===== config.mk =====
export PLATFORM = ihp-sg13g2
export DESIGN_NAME = n64_poll_transmitter
export DESIGN_NICKNAME = d
export VERILOG_FILES = /design/src/rtl/n64_poll_transmitter.sv
export SDC_FILE = /design/constraint.sdc
export NUM_CORES = 1
export LEC_CHECK = 0
export BUFFER_PORTS_ARGS = -buffer_cell sg13g2_buf_2
export CAP_MARGIN = 15
export CORE_MARGIN = 24
export CORE_UTILIZATION = 65
export CTS_CLUSTER_SIZE = 8
export DETAILED_ROUTE_END_ITERATION = 8
export PLACE_DENSITY = 0.86
export SYNTH_ARGS = -nofsm -noshare
export SYNTH_HDL_FRONTEND = slang
export SYNTH_SLANG_ARGS = --single-unit

===== constraint.sdc =====
create_clock -name clock -period 2.9 [get_ports clock]
set_input_delay 0.145 -clock clock [delete_from_list [all_inputs] [get_ports clock]]
set_output_delay 0.145 -clock clock [all_outputs]
set_load 0.01 [all_outputs]

===== src/rtl/n64_poll_transmitter.sv =====
// Console-side N64 one-wire poll initiator: serialises CMD plus a stop bit with
// pulse-width coding, then releases the bus and arms the reply receiver.
module n64_poll_transmitter #(
  parameter int         CLKS_PER_US    = 12,
  parameter logic [7:0] CMD            = 8'h01,
  parameter int         POLL_PERIOD_US = 16667,
  parameter int         RX_WINDOW_US   = 160
) (
  input  logic clock,
  input  logic reset_n,
  input  logic auto_en,
  input  logic start,
  output logic line_oe,
  output logic enable_latch,
  output logic busy
);

  localparam int U             = CLKS_PER_US;
  localparam int PH_W          = $clog2(3 * U);
  localparam int PERIOD_CYCLES = POLL_PERIOD_US * U;
  localparam int PER_W         = $clog2(PERIOD_CYCLES + 1);
  localparam int RX_CYCLES     = RX_WINDOW_US * U;
  localparam int RX_W          = $clog2(RX_CYCLES + 1);

  localparam logic [PH_W-1:0]  SHORT_LAST  = PH_W'(U - 1);
  localparam logic [PH_W-1:0]  LONG_LAST   = PH_W'(3 * U - 1);
  localparam logic [PER_W-1:0] PERIOD_LAST = PER_W'(PERIOD_CYCLES - 1);
  localparam logic [RX_W-1:0]  RX_LAST     = RX_W'(RX_CYCLES - 1);

  typedef enum logic [2:0] {
    IDLE    = 3'd0,
    BIT_LO  = 3'd1,
    BIT_HI  = 3'd2,
    STOP_LO = 3'd3,
    RX_WAIT = 3'd4
  } state_t;

  state_t            state, state_next;
  logic [PH_W-1:0]   phase_cnt, phase_next;
  logic [2:0]        bit_idx, bit_next;
  logic [RX_W-1:0]   rx_cnt, rx_next;
  logic [PER_W-1:0]  period_cnt, period_next;
  logic              line_oe_next, enable_latch_next, busy_next;
  logic              trigger;
  logic              cur_bit;
  logic [PH_W-1:0]   lo_last, hi_last;

  assign cur_bit = CMD[3'd7 - bit_idx];
  // A '1' is a short low then a long high; a '0' is the reverse.
  assign lo_last = cur_bit ? SHORT_LAST : LONG_LAST;
  assign hi_last = cur_bit ? LONG_LAST  : SHORT_LAST;
  assign trigger = start | (auto_en & (period_cnt == PERIOD_LAST));

  always_ff @(posedge clock or negedge reset_n) begin
    if (!reset_n) begin
      state        <= IDLE;
      phase_cnt    <= '0;
      bit_idx      <= '0;
      rx_cnt       <= '0;
      period_cnt   <= '0;
      line_oe      <= 1'b0;
      enable_latch <= 1'b0;
      busy         <= 1'b0;
    end else begin
      state        <= state_next;
      phase_cnt    <= phase_next;
      bit_idx      <= bit_next;
      rx_cnt       <= rx_next;
      period_cnt   <= period_next;
      line_oe      <= line_oe_next;
      enable_latch <= enable_latch_next;
      busy         <= busy_next;
    end
  end

  always_comb begin
    state_next  = state;
    phase_next  = phase_cnt;
    bit_next    = bit_idx;
    rx_next     = rx_cnt;
    unique case (state)
      IDLE: begin
        if (trigger) begin
          state_next = BIT_LO;
          phase_next = '0;
          bit_next   = '0;
        end
      end
      BIT_LO: begin
        if (phase_cnt == lo_last) begin
          state_next = BIT_HI;
          phase_next = '0;
        end else begin
          phase_next = phase_cnt + PH_W'(1);
        end
      end
      BIT_HI: begin
        if (phase_cnt == hi_last) begin
          phase_next = '0;
          if (bit_idx == 3'd7) begin
            state_next = STOP_LO;
            bit_next   = '0;
          end else begin
            state_next = BIT_LO;
            bit_next   = bit_idx + 3'd1;
          end
        end else begin
          phase_next = phase_cnt + PH_W'(1);
        end
      end
      STOP_LO: begin
        if (phase_cnt == SHORT_LAST) begin
          state_next = RX_WAIT;
          phase_next = '0;
          rx_next    = '0;
        end else begin
          phase_next = phase_cnt + PH_W'(1);
        end
      end
      RX_WAIT: begin
        if (rx_cnt == RX_LAST) begin
          state_next = IDLE;
          rx_next    = '0;
        end else begin
          rx_next = rx_cnt + RX_W'(1);
        end
      end
      default: begin
        state_next = IDLE;
        phase_next = '0;
        bit_next   = '0;
        rx_next    = '0;
      end
    endcase
  end

  // Period counter saturates so an expiry during a frame fires on the first IDLE cycle.
  always_comb begin
    period_next = period_cnt;
    if (!auto_en || (state == IDLE && trigger)) begin
      period_next = '0;
    end else if (period_cnt != PERIOD_LAST) begin
      period_next = period_cnt + PER_W'(1);
    end
  end

  // Outputs are registered from the next state so the bus driver never glitches.
  always_comb begin
    line_oe_next      = (state_next == BIT_LO) || (state_next == STOP_LO);
    busy_next         = (state_next != IDLE);
    enable_latch_next = (state == STOP_LO) && (state_next == RX_WAIT);
  end

endmodule


==> results.py, run 1 <==
metrics = {
    "status": {
        "status": "completed",
    },
    "global_route": {
        "grt_pass1_wl_mm": 10.7,
        "grt.overflow.total": 0,
        "grt.total_usage_pct": 5.69,
        "antenna_found_initial": 0,
        "grt_max_degree": 9,
        "grt_pass1_vias": 1846,
    },
    "timing": {
        "timing.slew.headroom_pct": 87.3,
        "clock.fmax_mhz": 711,
        "setup-tns-final_ns": 0,
        "worstMarginPinSlew_ns": 0.318,
        "slew_violations": 0,
        "fin_crit_ns": 1.41,
        "setup_viol": 0,
        "drv_fanout": 0,
        "rsz0062_at_grt": "no",
        "hold_slack_ns": 0.120,
        "fin_skew_ns": 0.00662,
        "hold_viol_final": 0,
        "finalCritPeriodShare_pct": 48.5,
    },
    "floorplanning": {
        "die_area_um2": 16600,
        "die_h_um": 129,
        "die_w_um": 129,
        "core_area_um2": 6100,
        "placementRows": 20,
        "start_util_pct": 69.5,
        "pin_count": 7,
        "taps": 0,
    },
    "clock_network": {
        "cts_hold_repair.buffers": 0,
        "cts_tree": "built",
        "cts_sinks": 43,
        "clk_path_buf_depth": 2,
        "postCtsSetupBuffers": 0,
        "h-tree-depth": 3,
        "cts_root_buf": "buf_4",
        "cts_resized": 0,
        "clock_latency_ns": 0.22,
        "cts_inserted_buffers": 9,
        "path_clk_slew_ns": 0.04,
    },
    "worst_setup_path": {
        "cp_top_family": "simple AND/OR/NAND/NOR gates",
        "crit_chain": "or4_1, nor4_2, a21oi_2, o21ai_1, buf_1, nor2_1",
        "critical_path.max_fanout": 8,
        "cp.required_ns": 3.00,
        "end_kind": "flop",
        "cpPeakStageDelay_ns": 0.27,
        "start_kind": "flop",
        "path_buf_inv": 1,
        "crit_arrival_ns": 1.51,
        "cp_slowest_cell": "o21ai_1",
        "worstSetupPathType": "flop to flop",
    },
    "placement": {
        "io_buffers": 6,
        "place.gp.congestion": 0.453,
        "dp_hpwl_mm": 4.78,
    },
    "logic_synthesis": {
        "syn_area_per_cell_um2": 15.9,
        "synth_area_leaders": "dfrbpq_1 (50%), o21ai_1 (6.6%), nor2_1 (5.3%), nand2_1 (4.8%), nand3_1 (3.4%)",
        "syn_area_um2": 4230,
        "yosysTopAreaCell": "dfrbpq_1",
        "yosys_warnings": 1,
        "synth_top_area_share_pct": 49.7,
        "syn-instance-count": 266,
        "yosys_most_used_dff": "dfrbpq_1",
        "yosys_register_bits": 43,
        "ys_seq_area_share_pct": 49.7,
        "yosys.cell_types.count": 31,
        "syn_nets": 270,
    },
    "route": {
        "drt_iter0_drc": 112,
        "vias_per_cell": 6.61,
        "drc_errors": 0,
        "num_vias": 1917,
        "routed_wl_mm": 6.48,
        "ant_nets": 0,
        "routedWlPerCell_um": 22.3,
        "dr.pass1.iters": 4,
    },
    "final_layout": {
        "antenna_cells": 0,
        "layout.nets": 291,
        "drive_gt1_share_pct": 6.90,
        "fillerInstances": 271,
        "area_growth_pct": 5.48,
    },
    "pwr": {
        "power-per-cell-area_nw_per_um2": 237,
        "leakage_nw": 123,
        "ir_drop_v": 0.00887,
    },
    "hold_path": {
        "hold_path.class": "input pin to asynchronous set/reset pin",
    },
    "job": {
        "drv_cap": 0,
    },
}
per-stage QoR:
step	instance area, um2	cells	power [mW]	worst slack, ns	utilization [%]
finish	4470	290	1.06	1.49	73.3
global route	4470	290	1.09	1.38	73.3
CTS	4470	290	1.06	1.49	73.3
detailed placement	4310	276	0.816	1.50	70.7
global placement	4310	276	0.816	1.57	70.7
floorplan	4230	266	0.805	1.73	-
cell families after synthesis:
family | Yosys count | share of synthesized area (%)
XOR/XNOR | 16 | 5.48
AND/OR/NAND/NOR | 131 | 27.3
AO/OA/AOI/OAI | 55 | 12.7
buffers and inverters | 16 | 2.61
flip-flops | 43 | 49.7
multiplexers | 5 | 2.14
final timing paths:
path | depth (start not counted) | to | start | slack [ns]
worst min-delay path | 1 | phase_cnt[0]$_DFFE_PN0P_ | reset_n | 0.12
worst min register to register | 2 | rx_cnt[10]$_DFFE_PN0P_ | rx_cnt[10]$_DFFE_PN0P_ | 0.32
max in group asynchronous | 3 | period_cnt[8]$_DFFE_PN0P_ | reset_n | 2.22
min in group clock | 3 | period_cnt[16]$_DFFE_PN0P_ | auto_en | 0.22
worst max register to register | 6 | period_cnt[9]$_DFFE_PN0P_ | period_cnt[15]$_DFFE_PN0P_ | 1.49
worst max-delay path | 6 | period_cnt[9]$_DFFE_PN0P_ | period_cnt[15]$_DFFE_PN0P_ | 1.49
registers in the layout, indices dropped and copies added (netlist names):
name	flops
phase_cnt	6
state	2
rx_cnt	11
busy	1
line_oe	1
enable_latch	1
bit_idx	3
period_cnt	18
placed cells by master (no fill, tap or decap), drive strengths merged, types with 10 or more instances in the layout:
cell type,netlist,routed
inv,8,13
nand2,29,29
nor2,31,31
nand2b,11,11
dfrbpq,43,43
a21oi,14,14
nor3,11,11
buf,8,27
nand3,16,16
o21ai,31,31
xor2,10,10
synth_stat cells (2+ instances only):
cell       n
a21oi_1   13
nor2_1    31
or2_1      3
and2_1     5
nor4_1     3
nor2b_1    6
xor2_1    10
a22oi_1    2
dfrbpq_1  43
inv_1      8
a21o_1     7
o21ai_1   31
nand2_1   28
buf_2      5
nor4_2     2
xnor2_1    6
and4_1     2
mux2_1     5
buf_1      3
nand4_1    7
nor3_1    11
nand3_1   16
nand2b_1  11
metal layers:
layer | up-vias | routed length [um] | global-route usage [%]
Metal1 | 998 | - | -
Metal2 | 870 | 3380 | 14.7
Metal3 | 49 | 2870 | 8.78
Metal4 | 0 | 232 | 0
Metal5 | - | 0 | 0
power by group:
part           switching (mW)  internal, mW
Clock                   0.134         0.119
Combinational          0.0129       0.00484
Sequential            0.00195         0.786
cell type report:
type | instances | area [um2] | share of cell area [%]
repair buffers | 18 | 142 | 3.17
multi-input cells | 207 | 2020 | 45.2
clock buffers | 9 | 131 | 2.92
flip-flops and latches | 43 | 2110 | 47.2
inverters | 8 | 43.5 | 0.975
clock inverters | 5 | 27.2 | 0.609
Power figures use the tool's default switching activity.
==> run 2: changes to the inputs <==
--- a/config.mk
+++ b/config.mk
@@ -5,13 +5,14 @@
 export SDC_FILE = /design/constraint.sdc
 export NUM_CORES = 1
 export LEC_CHECK = 0
+export ABC_AREA = 1
 export BUFFER_PORTS_ARGS = -buffer_cell sg13g2_buf_2
 export CAP_MARGIN = 15
 export CORE_MARGIN = 24
-export CORE_UTILIZATION = 65
+export CORE_UTILIZATION = 54
 export CTS_CLUSTER_SIZE = 8
 export DETAILED_ROUTE_END_ITERATION = 8
-export PLACE_DENSITY = 0.86
+export PLACE_DENSITY = 0.77
 export SYNTH_ARGS = -nofsm -noshare
 export SYNTH_HDL_FRONTEND = slang
 export SYNTH_SLANG_ARGS = --single-unit
==> constraint.sdc (replaced) <==
create_clock -name clock -period 1.23 [get_ports clock]
set_input_delay 0.0615 -clock clock [delete_from_list [all_inputs] [get_ports clock]]
set_output_delay 0.0615 -clock clock [all_outputs]
set_load 0.01 [all_outputs]
==> run 2 against run 1 <==
  * The flow now finishes with violations (negative setup slack)
  * Clock power grew 130%
  * Total power grew to 3.1 times the previous value
  * Critical path depth is 3 higher
  * Hold slack got worse by 0.052 ns
  * Wire length fell by 4.6%
  * Synthesized area fell by 6.5%
  * Largest power group unchanged
  * Sequential cell count unchanged
  * Largest cell class unchanged
==> results.py, run 2 <==
metrics = {
    "pwr": {
        "combPwrFrac_pct": 15.7,
        "leakage_nw": 171,
        "swShare_pct": 20.1,
        "p_sw_uw": 651,
        "p_int_mw": 2.58,
        "power-per-cell-area_nw_per_um2": 690,
        "p_clk_share_pct": 18.1,
        "seq_power_share_pct": 66.2,
        "ir_drop_v": 0.0237,
    },
    "clock_network": {
        "h-tree-depth": 3,
        "path_clk_slew_ns": 0.05,
        "cts_root_buf": "buf_4",
        "cts_tree": "built",
        "cts_inserted_buffers": 9,
        "clock_latency_ns": 0.22,
        "clk_path_buf_depth": 2,
        "cts_sinks": 43,
        "cts_hold_repair.buffers": 0,
    },
    "final_layout": {
        "mostFrequentLayoutCells": "buf_1 (43), inv_1 (40), nand2_1 (34), dfrbpq_1 (33), nor2_1 (29)",
        "layout.nets": 337,
        "finalNonFillerCells": 336,
        "reg.largest.list": "period_cnt: 18 flops, rx_cnt: 11 flops, phase_cnt: 6 flops",
        "area_growth_pct": 18.4,
        "antenna_cells": 0,
        "design_area_um2": 4690,
        "largest_reg_flops": 18,
        "regMostFlops": "period_cnt",
        "final_common_cell": "buf_1",
        "drive_gt1_share_pct": 19.9,
    },
    "global_route": {
        "grt.overflow.total": 0,
        "grt_max_degree": 9,
        "grt_pass1_vias": 1784,
        "grt.total_usage_pct": 4.70,
        "antenna_found_initial": 0,
        "grt_pass1_wl_mm": 9.60,
    },
    "timing": {
        "worst_slack_ns": -0.0796,
        "timing.slew.headroom_pct": 91.8,
        "hold_slack_ns": 0.0690,
        "setup_viol": 4,
        "fin_crit_ns": 1.31,
        "finalCritPeriodShare_pct": 106,
        "hold_viol_final": 0,
        "fin_skew_ns": 0.00496,
        "rsz0062_at_grt": "yes",
        "clock.fmax_mhz": 764,
        "slew_violations": 0,
        "drv_fanout": 0,
        "worstMarginPinSlew_ns": 0.206,
    },
    "worst_setup_path": {
        "crit_arrival_ns": 1.42,
        "r2r_setup_slack_ns": -0.08,
        "critical_path.max_fanout": 5,
        "end_kind": "flop",
        "cp_slowest_cell": "nor3_2",
        "critPathMostFrequentCell": "nor2_2",
        "crit_chain": "nand2_2, nor2_2, nand3_1, nor3_2, nand3_1, nor3_2, and2_1, nor2_2, nor2_2",
        "worstSetupPathType": "flop to flop",
        "start_kind": "flop",
        "worstReg2RegStart": "period_cnt[5]$_DFFE_PN0P_",
        "cpPeakStageDelay_ns": 0.21,
        "reg2reg_depth": 9,
        "r2r-end": "period_cnt[16]$_DFFE_PN0P_",
        "cp.required_ns": 1.34,
    },
    "route": {
        "ant_nets": 0,
        "routed_wl_mm": 6.18,
        "routedWlPerCell_um": 18.4,
        "vias_per_cell": 5.79,
        "num_vias": 1945,
        "drc_errors": 0,
        "drt_iter0_drc": 114,
        "dr.pass1.iters": 4,
    },
    "logic_synthesis": {
        "yosys.cell_types.count": 22,
        "yosys_warnings": 1,
        "syn_area_um2": 3960,
        "synth_compound_area_share_pct": 7.10,
        "synth_commonest_cells": "dfrbpq_1 (43), nand2_1 (40), inv_1 (38)",
        "yosys_most_used_dff": "dfrbpq_1",
        "syn-instance-count": 266,
        "synthSimpleGateAreaFrac_pct": 32.4,
        "synthXorXnorAreaFrac_pct": 1.83,
        "syn_area_per_cell_um2": 14.9,
        "synth_area_leaders": "dfrbpq_1 (53%), nand2_1 (7.3%), nor2_1 (6.4%), inv_1 (5.2%), nor3_1 (4.6%)",
        "synth_top_area_share_pct": 53.2,
        "syn_nets": 270,
        "ys_seq_area_share_pct": 53.2,
        "synth.mux.area_fraction_pct": 0,
        "yosys_register_bits": 43,
        "yosysTopAreaCell": "dfrbpq_1",
        "synth.most_common_cell": "dfrbpq_1",
        "synth_comb_area_leader": "simple AND/OR/NAND/NOR gates",
    },
    "floorplanning": {
        "die_area_um2": 17900,
        "die_w_um": 134,
        "core_area_um2": 7110,
        "taps": 0,
        "pin_count": 7,
        "start_util_pct": 55.7,
        "die_h_um": 134,
        "placementRows": 22,
    },
    "status": {
        "status": "complete, but fails checks",
        "violations": "negative setup slack",
    },
    "hold_path": {
        "hold_path.class": "input pin to asynchronous set/reset pin",
    },
    "placement": {
        "io_buffers": 6,
        "preCtsSetupSlack_ns": 0.00694,
        "postPlaceCellArea_um2": 4250,
        "dp_hpwl_mm": 4.33,
        "numPlacedInstances": 304,
        "place.gp.congestion": 0.463,
    },
    "job": {
        "drv_cap": 0,
    },
}
run 2: metrics by stage:
step	setup TNS, ns	util (%)	power [mW]
3_5_place_dp	0	59.9	2.58
6_report	-0.194	66.0	3.23
4_1_cts	0	62.2	3.17
3_3_place_gp	0	59.9	2.57
5_1_grt	-1.94	66.0	3.37
2_1_floorplan	0	-	2.43
run 2: cells by family (layout without fill, tap and decap cells):
logic type             after synthesis  count (layout)
AND/OR/NAND/NOR                    148             148
flip-flops                          43              43
buffers and inverters               39             109
AO/OA/AOI/OAI                       31              31
XOR/XNOR                             5               5
run 2: cell type report:
class / instances / area [um2]
flip-flops and latches: 43 / 2120
multi-input cells: 184 / 1720
fillers: 373 / 2420
inverters: 38 / 212
clock buffers: 9 / 131
clock inverters: 5 / 27.2
repair buffers: 57 / 474
run 2: repair_timing:
action / 4_1_cts / 5_1_grt
pin swaps: 1 / 19
setup buffers: 1 / 18
gates resized for setup: 1 / 36
setup endpoints to repair: 3 / 36
run 2: worst max-delay path: cells and delay by family (launching register included):
kind / cells / cell delay, ns
flops: 1 / 0.20
simple gates: 9 / 1.00
run 2: routing by layer:
layer   global-route usage (%)  up-vias  wire length [um]
Metal5                       0        -                 0
Metal4                       0        0               299
Metal3                    7.56       64              2510
Metal2                    11.7      849              3370
Metal1                       -     1032                 -
run 2: worst max path at each step:
stage                               from                          to  slack, ns  cells past startpoint
6_report       period_cnt[5]$_DFFE_PN0P_  period_cnt[16]$_DFFE_PN0P_      -0.08                      9
5_1_grt        period_cnt[5]$_DFFE_PN0P_  period_cnt[16]$_DFFE_PN0P_      -0.19                      9
4_1_cts        period_cnt[0]$_DFFE_PN0P_   period_cnt[1]$_DFFE_PN0P_      0.004                      9
3_5_place_dp      bit_idx[2]$_DFFE_PN0P_      bit_idx[2]$_DFFE_PN0P_      0.007                      7
3_3_place_gp      bit_idx[2]$_DFFE_PN0P_      bit_idx[2]$_DFFE_PN0P_      0.002                      7
2_1_floorplan  period_cnt[0]$_DFFE_PN0P_  period_cnt[16]$_DFFE_PN0P_       0.05                      9
run 2: power groups by stage:
stage               Sequential (mW)  Combinational [mW]  Clock [mW]
floorplan                      2.16               0.271           0
global placement               2.15               0.420           0
detailed placement             2.16               0.429           0
CTS                            2.13               0.435       0.606
global route                   2.15               0.567       0.654
finish                         2.14               0.507       0.585
==> run 3: changes to the inputs <==
--- a/config.mk
+++ b/config.mk
@@ -12,6 +12,7 @@
 export CORE_UTILIZATION = 54
 export CTS_CLUSTER_SIZE = 8
 export DETAILED_ROUTE_END_ITERATION = 8
+export MAX_ROUTING_LAYER = Metal4
 export PLACE_DENSITY = 0.77
 export SYNTH_ARGS = -nofsm -noshare
 export SYNTH_HDL_FRONTEND = slang
==> run 3 against run 2 <==
  * The run still ends with negative setup slack unresolved
  * First-iteration DRC count grew 22%
  * Critical endpoint unchanged
  * Register-to-register slack gained 0.05 ns
  * Global-route usage grew 1.8 points
  * Sequential share of layout area is essentially flat
  * Largest cell class unchanged
  * Clock skew is essentially flat
  * Critical path depth is the same
  * Combinational power is essentially flat
  * Clock-buffer cell count is the same
  * Design area grew 0.12%
  * Sequential power is essentially flat
  * Cell count shrank 1.5%
  * Worst setup slack gained 0.053 ns
==> results.py, run 3 (synthesis gave the netlist of run 2 again) <==
metrics = {
    "final_layout": {
        "largest_reg_flops": 18,
        "multi_input_area_um2": 1730,
        "mostFrequentLayoutCells": "inv_1 (38), buf_1 (35), dfrbpq_1 (32), nand2_1 (30), nor2_1 (29)",
        "reg.largest.list": "period_cnt: 18 flops, rx_cnt: 11 flops, phase_cnt: 6 flops",
        "layout.nets": 332,
        "seq_area_um2": 2130,
        "fillerInstances": 370,
        "antenna_cells": 0,
        "drive_gt1_share_pct": 23.3,
        "area_growth_pct": 18.5,
        "fin_util_pct": 66.0,
        "regMostFlops": "period_cnt",
        "final_common_cell": "inv_1",
    },
    "timing": {
        "clock.fmax_mhz": 796,
        "worst_slack_ns": -0.0268,
        "timing.slew.headroom_pct": 91.8,
        "fin_crit_ns": 1.26,
        "drv_fanout": 0,
        "hold_slack_ns": 0.0674,
        "hold_viol_final": 0,
        "setup_viol": 2,
        "setup-tns-final_ns": -0.0438,
        "rsz0062_at_grt": "yes",
        "slew_violations": 0,
        "finalCritPeriodShare_pct": 102,
        "worstMarginPinSlew_ns": 0.207,
        "fin_skew_ns": 0.00524,
    },
    "pwr": {
        "p_int_mw": 2.58,
        "combPwrFrac_pct": 15.6,
        "swShare_pct": 20.1,
        "power-per-cell-area_nw_per_um2": 689,
        "p_clk_share_pct": 18.2,
        "p_sw_uw": 651,
        "seq_power_share_pct": 66.2,
        "leakage_nw": 172,
        "ir_drop_v": 0.0241,
    },
    "global_route": {
        "antenna_found_initial": 0,
        "grt.overflow.total": 0,
        "grt.total_usage_pct": 6.54,
        "grt_max_degree": 9,
        "use_metal4_pct": 0,
        "grt_pass1_wl_mm": 9.60,
        "grt_use_metal3_pct": 7.52,
        "grt_busiest_layer": "Metal2",
        "use_metal2_pct": 11.8,
        "grt_pass1_vias": 1785,
    },
    "route": {
        "drt_iter0_drc": 139,
        "vias_per_cell": 5.71,
        "drc_errors": 0,
        "routed_wl_mm": 6.08,
        "ant_nets": 0,
        "routedWlPerCell_um": 18.4,
        "dr.pass1.iters": 4,
        "num_vias": 1890,
    },
    "worst_setup_path": {
        "end_kind": "flop",
        "cp.required_ns": 1.34,
        "start_kind": "flop",
        "critical_path.max_fanout": 5,
        "crit_arrival_ns": 1.37,
        "crit_chain": "nand2_2, nor2_2, nand3_1, nor3_2, nand3_1, nor3_2, and2_1, nor2_2, nor2_2",
        "critPathMostFrequentCell": "nor2_2",
        "cpPeakStageDelay_ns": 0.19,
        "cp_slowest_cell": "dfrbpq_2",
        "worstSetupPathType": "flop to flop",
    },
    "floorplanning": {
        "core_area_um2": 7110,
        "taps": 0,
        "start_util_pct": 55.7,
        "die_h_um": 134,
        "pin_count": 7,
        "placementRows": 22,
        "die_area_um2": 17900,
        "die_w_um": 134,
    },
    "clock_network": {
        "h-tree-depth": 3,
        "cts_tree": "built",
        "clock_latency_ns": 0.23,
        "clk_path_buf_depth": 2,
        "path_clk_slew_ns": 0.05,
        "cts_inserted_buffers": 9,
        "cts_root_buf": "buf_4",
        "cts_sinks": 43,
    },
    "placement": {
        "dp_hpwl_mm": 4.33,
        "place.gp.congestion": 0.566,
        "preCtsSetupSlack_ns": 0.00694,
        "io_buffers": 6,
    },
    "status": {
        "status": "complete, but fails checks",
        "violations": "negative setup slack",
    },
    "job": {
        "drv_cap": 0,
    },
    "hold_path": {
        "hold_path.class": "input pin to asynchronous set/reset pin",
    },
}
## run 3: cell types whose count changed in the layout (fill, tap and decap cells not counted), moves of 2 or more
cell,previous run,this run
inv_1,40,38
buf_2,11,13
inv_2,3,5
buf_1,43,35
nand2_1,34,30
nand2_2,11,15
## run 3: power groups by stage
stage | Clock (mW) | Sequential, mW | Combinational [mW]
floorplan | 0 | 2.16 | 0.271
global placement | 0 | 2.15 | 0.420
detailed placement | 0 | 2.16 | 0.429
CTS | 0.606 | 2.13 | 0.435
global route | 0.656 | 2.15 | 0.563
finish | 0.588 | 2.14 | 0.504
## run 3: metrics by stage
| stage | power, mW | area (um2) | instances |
|---|---|---|---|
| floorplan | 2.43 | 3960 | 266 |
| global placement | 2.57 | 4250 | 304 |
| detailed placement | 2.58 | 4250 | 304 |
| CTS | 3.17 | 4420 | 319 |
| global route | 3.37 | 4690 | 331 |
| finish | 3.23 | 4690 | 331 |
## run 3: per-layer routing
layer	part of all wire, %	wire, um
Metal5	0	0
Metal2	57	3480
Metal3	41	2490
Metal4	1.9	114
## run 3: final timing paths
| check | start | to | slack (ns) | depth (start not counted) |
|---|---|---|---|---|
| min in group clock | auto_en | period_cnt[12]$_DFFE_PN0P_ | 0.15 | 4 |
| hold reg to reg | phase_cnt[1]$_DFFE_PN0P_ | phase_cnt[1]$_DFFE_PN0P_ | 0.30 | 2 |
| setup / recovery | period_cnt[1]$_DFFE_PN0P_ | period_cnt[16]$_DFFE_PN0P_ | -0.03 | 9 |
| hold / removal | reset_n | enable_latch$_DFF_PN0_ | 0.07 | 1 |
| setup reg to reg | period_cnt[1]$_DFFE_PN0P_ | period_cnt[16]$_DFFE_PN0P_ | -0.03 | 9 |
| max in group asynchronous | reset_n | bit_idx[0]$_DFFE_PN0P_ | 0.76 | 3 |
## run 3: worst max-delay path: cells and delay by family, from the launching register on
family	cells	cell delay [ns]
simple gates	9	0.95
flops	1	0.19
## run 3: what timing repair did
item	CTS	global route
cloned	0	0
pin swaps	1	14
hold buffers	0	0
setup buffers	1	12
endpoints found under the setup margin	3	36
resized for setup	1	47
## run 3: layout make-up
cell class | instances | area share, %
Sequential cell | 43 | 45.3
Multi-Input combinational cell | 184 | 37.0
Timing Repair Buffer | 52 | 9.74
Inverter | 38 | 4.60
Clock buffer | 9 | 2.78
Clock inverter | 5 | 0.580
